===== config.mk =====
export PLATFORM = asap7
export DESIGN_NAME = sync_fifo_param_flat
export DESIGN_NICKNAME = d
export VERILOG_FILES = /design/src/rtl/sync_fifo_param_if.sv /design/src/rtl/sync_fifo_param.sv /design/src/flat_wrapper.sv
export SDC_FILE = /design/constraint.sdc
export NUM_CORES = 1
export LEC_CHECK = 0
export ABC_AREA = 1
export BUFFER_PORTS_ARGS = -buffer_cell BUFx4_ASAP7_75t_R
export CORE_ASPECT_RATIO = 1.4
export CORE_MARGIN = 2
export CORE_UTILIZATION = 45
export CORNER = BC
export DETAILED_ROUTE_END_ITERATION = 10
export PLACE_DENSITY = 0.76
export SYNTH_ARGS = -nofsm -noshare
export SYNTH_HDL_FRONTEND = slang
export SYNTH_SLANG_ARGS = --single-unit

===== constraint.sdc =====
# times in ps, capacitances in fF
create_clock -name clk -period 190 [get_ports clk]
set_input_delay 28.5 -clock clk [delete_from_list [all_inputs] [get_ports clk]]
set_output_delay 28.5 -clock clk [all_outputs]
set_load 2 [all_outputs]

===== src/rtl/sync_fifo_param_if.sv =====
// Producer/consumer side of sync_fifo_param: write/read requests, data, occupancy and error flags.
// master drives requests and write data; slave is the FIFO itself.
interface sync_fifo_param_if #(
  parameter int DATA_WIDTH = 8,
  parameter int DEPTH      = 16
);
  localparam int CW = $clog2(DEPTH) + 1;

  logic [DATA_WIDTH-1:0] buf_in;
  logic                  wr_en;
  logic                  rd_en;
  logic                  clr_err;
  logic [DATA_WIDTH-1:0] buf_out;
  logic                  rd_valid;
  logic                  buf_empty;
  logic                  buf_full;
  logic                  almost_empty;
  logic                  almost_full;
  logic [CW-1:0]         fifo_counter;
  logic                  overflow;
  logic                  underflow;

  modport master (
    output buf_in, wr_en, rd_en, clr_err,
    input  buf_out, rd_valid, buf_empty, buf_full, almost_empty, almost_full,
           fifo_counter, overflow, underflow
  );

  modport slave (
    input  buf_in, wr_en, rd_en, clr_err,
    output buf_out, rd_valid, buf_empty, buf_full, almost_empty, almost_full,
           fifo_counter, overflow, underflow
  );
endinterface


===== src/rtl/sync_fifo_param.sv =====
// Parametrised single-clock FIFO; read latency 1 cycle (standard) or 0 (FWFT, word shown the cycle after it is written).
// Backpressure via buf_full/buf_empty; rejected writes/reads leave state untouched and set sticky overflow/underflow.
module sync_fifo_param #(
  parameter int DATA_WIDTH = 8,
  parameter int DEPTH      = 16,
  parameter int AF_THRESH  = DEPTH - 2,
  parameter int AE_THRESH  = 2,
  parameter int FWFT       = 0
) (
  input  logic             clk,
  input  logic             rst,
  sync_fifo_param_if.slave bus
);
  localparam int AW = $clog2(DEPTH);
  localparam int CW = AW + 1;
  localparam logic [CW-1:0] FULL_LVL = CW'(DEPTH);
  localparam logic [CW-1:0] AF_LVL   = CW'(AF_THRESH);
  localparam logic [CW-1:0] AE_LVL   = CW'(AE_THRESH);

  if ((DEPTH < 4) || ((DEPTH & (DEPTH - 1)) != 0)) begin : g_bad_depth
    $error("sync_fifo_param: DEPTH must be a power of two and at least 4");
  end
  if ((AF_THRESH < 1) || (AF_THRESH > DEPTH)) begin : g_bad_af
    $error("sync_fifo_param: AF_THRESH out of range 1..DEPTH");
  end
  if ((AE_THRESH < 0) || (AE_THRESH > DEPTH - 1)) begin : g_bad_ae
    $error("sync_fifo_param: AE_THRESH out of range 0..DEPTH-1");
  end
  if ((FWFT != 0) && (FWFT != 1)) begin : g_bad_fwft
    $error("sync_fifo_param: FWFT must be 0 or 1");
  end

  logic [DATA_WIDTH-1:0] mem [DEPTH];
  logic [AW-1:0]         wr_ptr, rd_ptr;
  logic [CW-1:0]         count, count_nxt;
  logic                  rd_acc, wr_acc;
  logic                  empty_q, full_q, ae_q, af_q, ovf_q, udf_q;

  // A read on a full FIFO frees the slot the concurrent write lands in.
  assign rd_acc = bus.rd_en & ~empty_q;
  assign wr_acc = bus.wr_en & (~full_q | rd_acc);

  always_comb begin
    count_nxt = count;
    case ({wr_acc, rd_acc})
      2'b10:   count_nxt = count + CW'(1);
      2'b01:   count_nxt = count - CW'(1);
      default: count_nxt = count;
    endcase
  end

  always_ff @(posedge clk or negedge rst) begin
    if (!rst) begin
      wr_ptr  <= '0;
      rd_ptr  <= '0;
      count   <= '0;
      empty_q <= 1'b1;
      full_q  <= 1'b0;
      ae_q    <= 1'b1;
      af_q    <= 1'b0;
      ovf_q   <= 1'b0;
      udf_q   <= 1'b0;
    end else begin
      if (wr_acc) wr_ptr <= wr_ptr + AW'(1);
      if (rd_acc) rd_ptr <= rd_ptr + AW'(1);
      count   <= count_nxt;
      empty_q <= (count_nxt == '0);
      full_q  <= (count_nxt == FULL_LVL);
      ae_q    <= (count_nxt <= AE_LVL);
      af_q    <= (count_nxt >= AF_LVL);
      // New errors take priority over a same-cycle clear.
      ovf_q   <= (ovf_q & ~bus.clr_err) | (bus.wr_en & ~wr_acc);
      udf_q   <= (udf_q & ~bus.clr_err) | (bus.rd_en & ~rd_acc);
    end
  end

  always_ff @(posedge clk) begin
    if (wr_acc) mem[wr_ptr] <= bus.buf_in;
  end

  if (FWFT == 0) begin : g_std
    logic [DATA_WIDTH-1:0] dout_q;
    logic                  vld_q;

    always_ff @(posedge clk or negedge rst) begin
      if (!rst) begin
        dout_q <= '0;
        vld_q  <= 1'b0;
      end else begin
        vld_q <= rd_acc;
        if (rd_acc) dout_q <= mem[rd_ptr];
      end
    end

    assign bus.buf_out  = dout_q;
    assign bus.rd_valid = vld_q;
  end else begin : g_fwft
    // Head word is shown directly; forced to zero while empty so reset reads back 0.
    assign bus.buf_out  = empty_q ? '0 : mem[rd_ptr];
    assign bus.rd_valid = ~empty_q;
  end

  assign bus.buf_empty    = empty_q;
  assign bus.buf_full     = full_q;
  assign bus.almost_empty = ae_q;
  assign bus.almost_full  = af_q;
  assign bus.fifo_counter = count;
  assign bus.overflow     = ovf_q;
  assign bus.underflow    = udf_q;
endmodule


===== src/flat_wrapper.sv =====
// flat-port wrapper written by rule: the top's interface ports become plain ports
module sync_fifo_param_flat 
#(
  parameter int DATA_WIDTH = 8,
  parameter int DEPTH      = 16,
  parameter int AF_THRESH  = DEPTH - 2,
  parameter int AE_THRESH  = 2,
  parameter int FWFT       = 0
)
  (clk, rst, bus_buf_in, bus_wr_en, bus_rd_en, bus_clr_err, bus_buf_out, bus_rd_valid, bus_buf_empty, bus_buf_full, bus_almost_empty, bus_almost_full, bus_fifo_counter, bus_overflow, bus_underflow);
  sync_fifo_param_if #(.DATA_WIDTH(DATA_WIDTH), .DEPTH(DEPTH)) bus_i ();
  input  logic clk;
  input  logic rst;
  input wire logic [$bits(bus_i.buf_in)-1:0] bus_buf_in;
  input wire logic [$bits(bus_i.wr_en)-1:0] bus_wr_en;
  input wire logic [$bits(bus_i.rd_en)-1:0] bus_rd_en;
  input wire logic [$bits(bus_i.clr_err)-1:0] bus_clr_err;
  output wire logic [$bits(bus_i.buf_out)-1:0] bus_buf_out;
  output wire logic [$bits(bus_i.rd_valid)-1:0] bus_rd_valid;
  output wire logic [$bits(bus_i.buf_empty)-1:0] bus_buf_empty;
  output wire logic [$bits(bus_i.buf_full)-1:0] bus_buf_full;
  output wire logic [$bits(bus_i.almost_empty)-1:0] bus_almost_empty;
  output wire logic [$bits(bus_i.almost_full)-1:0] bus_almost_full;
  output wire logic [$bits(bus_i.fifo_counter)-1:0] bus_fifo_counter;
  output wire logic [$bits(bus_i.overflow)-1:0] bus_overflow;
  output wire logic [$bits(bus_i.underflow)-1:0] bus_underflow;
  assign bus_i.buf_in = bus_buf_in;
  assign bus_i.wr_en = bus_wr_en;
  assign bus_i.rd_en = bus_rd_en;
  assign bus_i.clr_err = bus_clr_err;
  assign bus_buf_out = bus_i.buf_out;
  assign bus_rd_valid = bus_i.rd_valid;
  assign bus_buf_empty = bus_i.buf_empty;
  assign bus_buf_full = bus_i.buf_full;
  assign bus_almost_empty = bus_i.almost_empty;
  assign bus_almost_full = bus_i.almost_full;
  assign bus_fifo_counter = bus_i.fifo_counter;
  assign bus_overflow = bus_i.overflow;
  assign bus_underflow = bus_i.underflow;
  sync_fifo_param #(.DATA_WIDTH(DATA_WIDTH), .DEPTH(DEPTH), .AF_THRESH(AF_THRESH), .AE_THRESH(AE_THRESH), .FWFT(FWFT)) u_core (.clk(clk), .rst(rst), .bus(bus_i));
endmodule

==> impl_metrics.py <==
metrics = {
    "status": {
        "status": "finished, violations left",
        "violations": "setup timing",
    },
    "floorplan": {
        "io_pins": 33,
        "die-area_sq_um": 384,
        "num_rows": 67,
        "fp.dieH_um": 22.4,
        "initial_core_util_pct": 46.1,
        "coreArea_sq_um": 236,
        "die-width_um": 17.1,
    },
    "logic_synthesis": {
        "yosysUniqueCellTypes": 34,
        "yosys.area.top_type_share_pct": 34.3,
        "synth_warnings": 1,
        "ys.flop_type": "DFFHQNx1",
        "avgSynthCellArea_sq_um": 0.133,
        "syn_inst": 821,
        "synth-seq-cells": 156,
        "ys_seq_area_share_pct": 44.0,
        "synth_top_area_cell": "DFFHQNx1",
        "synth-async-reset-ratio_pct": 17.9,
        "netlist_area_sq_um": 109,
        "yosys-top-cells-area": "DFFHQNx1 34%, DFFASRHQNx1 9.7%, AO21x1 9.3%, NOR2x1 7.0%, OA21x2 6.4%",
    },
    "drt": {
        "wl_mm": 2.46,
        "dr.first_iter.drc_count": 112,
        "m3_length_mm": 1.39,
        "wl_per_cell_um": 2.25,
        "drc": 0,
        "wl_m4_um": 210,
        "vias_per_cell": 6.96,
        "ant_nets": 0,
        "m2_length_um": 780,
        "drt-pass1-iter-count": 4,
        "top_layer_used": "M5",
        "via_count": 7618,
    },
    "setup_path": {
        "reg2reg_slack_ps": -21,
        "worstPathArrival_ps": 264,
        "worst-setup-path-type": "flop to flop",
        "critPathRequiredTime_ps": 243,
        "path_max_fanout": 8,
        "critPathLaunchType": "flop",
        "cp-end-kind": "flop",
    },
    "place": {
        "place.gp.congestion": 0.556,
        "port_buffers": 32,
        "pre_cts_ws_ps": -16.0,
        "hpwl_mm": 1.50,
        "dpl.cell_count": 1005,
    },
    "timing": {
        "tightest_slew_ps": 98.7,
        "min_period_ps": 211,
        "whs_ps": 3.49,
        "tns_ps": -1789,
        "drv_slew": 0,
        "timing.final.crit_share_pct": 111,
        "fmax_ghz": 4.74,
        "relSlewSlack_pct": 69.2,
        "setup_viol": 136,
        "worst_slack_ps": -21.0,
        "skew_ps": 3.90,
        "rsz0062_at_grt": "true",
        "hold_viol": 0,
    },
    "pwr": {
        "leakage_uw": 0.0757,
        "vdd_drop_max_uv": 12400,
        "powerDensity_mw_per_mm2": 57500,
    },
    "min_path": {
        "timing.hold.worst.class": "primary input to flop",
    },
    "final_layout": {
        "fin_cells": 1094,
        "areaGrowthSynthToFinish_pct": 19.8,
        "layout_commonest_cell": "DFFHQNx1",
        "multi_input_comb_area_sq_um": 53.9,
        "fill_cells": 1147,
        "seqCellArea_sq_um": 47.9,
        "drive_gt1_share_pct": 34.4,
        "num_antenna_cells": 0,
        "nNetsFinal": 961,
        "final_cell_mix": "128 x DFFHQNx1, 115 x AO21x1, 105 x INVx1, 70 x NAND2x1, 68 x OA21x2",
    },
    "clock_tree": {
        "htreeDepth": 4,
        "cts_tree": "built",
        "cts_buffers": 17,
        "cts.clk_slew.worst_paths_ps": 11,
        "insertion_delay_ps": 63,
        "cts_sinks": 156,
        "clockRootBuffer": "BUFx4",
        "ctsLongestPathBuffers": 2,
    },
    "global_route": {
        "overflow": 0,
        "grt_pass1_wl_mm": 3.62,
        "grt_usage_pct": 7.38,
        "grt_pass1_vias": 6822,
        "grt_max_degree": 29,
    },
    "job": {
        "drv_cap": 0,
    },
}
[layout make-up]
cell class,instances,share of cell area (%)
multi-input cells,506,41.3
flip-flops and latches,156,36.7
repair buffers,124,10.2
inverters,114,4.01
clock buffers,27,3.57
well taps,134,2.99
tie cells,28,0.938
clock inverters,5,0.279
[what timing repair did]
| item | CTS | global route |
|---|---|---|
| gates cloned | 12 | 6 |
| pin swaps | 18 | 14 |
| setup buffers | 16 | 6 |
| resized for setup | 26 | 48 |
| hold endpoints to repair | 110 | 0 |
| setup endpoints to repair | 83 | 145 |
| hold buffers | 17 | 0 |
[power breakdown]
group / internal (uW) / switching [uW]
Sequential: 2310 / 391
Combinational: 1820 / 1840
Clock: 673 / 473
[registers in the layout (all words and copies together), names as in the netlist, 4 cells and up]
register	count
u_core.mem	128
u_core.bus.buf_out	8
u_core.bus.fifo_counter	5
u_core.rd_ptr	4
u_core.wr_ptr	4
[cells by family (layout without fill, tap and decap cells)]
| family | after synthesis | after routing | synth area share [%] |
|---|---|---|---|
| simple gates | 206 | 213 | 18.2 |
| buf+inv | 165 | 270 | 9.18 |
| fa+ha+maj | 1 | 1 | 0.187 |
| other cells | 1 | 28 | 0.0402 |
| xor+xnor | 9 | 9 | 1.34 |
| compound gates | 283 | 283 | 27.1 |
| flops | 156 | 156 | 44.0 |
[synth_stat cells (2+ instances only)]
library cell,instances
NAND2x1,73
AND2x2,13
AND3x4,3
NOR2x1,87
NOR2x2,4
AO21x1,116
AOI21x1,41
INVx4,3
BUFx2,29
AO21x2,8
BUFx6f,13
OAI21x1,17
INVx2,4
AND3x1,5
BUFx3,9
INVx1,106
DFFASRHQNx1,28
OA211x2,3
XOR2x2,8
NAND2x2,17
OA21x2,68
DFFHQNx1,128
AO221x1,26
NAND3x1,2
[path summary, 6_finish.rpt]
| check | start | end | cells after the start |
|---|---|---|---|
| min in group asynchronous | rst | u_core.wr_ptr[1]$_DFFE_PN0P_ | 3 |
| setup / recovery | u_core.bus.buf_empty$_DFF_PN1_ | u_core.mem[9][5]$_DFFE_PP_ | 9 |
| setup reg to reg | u_core.bus.buf_empty$_DFF_PN1_ | u_core.mem[9][5]$_DFFE_PP_ | 9 |
| hold reg to reg | u_core.mem[10][0]$_DFFE_PP_ | u_core.mem[10][0]$_DFFE_PP_ | 2 |
| hold / removal | bus_clr_err | u_core.bus.underflow$_DFF_PN0_ | 4 |
| max in group asynchronous | rst | u_core.bus.almost_empty$_DFF_PN1_ | 3 |
[metrics by stage]
step / instance area (sq um) / utilization, % / total power, uW
after detailed placement: 117 / 49.4 / 5990
after global placement: 117 / 49.4 / 5970
final: 131 / 55.2 / 7510
after floorplan: 110 / - / 5440
after global routing: 131 / 55.2 / 7700
after CTS: 127 / 53.7 / 7340
[per-layer routing]
| layer | GRT usage [%] | up-vias |
|---|---|---|
| M1 | - | 2892 |
| M2 | 14.4 | 4186 |
| M3 | 17.1 | 466 |
| M4 | 1.73 | 74 |
| M5 | 2.14 | 0 |
| M6 | 0 | 0 |
| M7 | 0 | - |
[worst max-delay path: stages (launching register included)]
cell,delay [ps]
DFFASRHQNx1,49
NAND2x2,13
BUFx3,16
AO21x2,21
INVx4,10
AND3x4,28
NAND2x2,11
BUFx6f,20
NAND2x2,10
OA21x2,16
No activity file was read; power rests on OpenSTA's default activity.
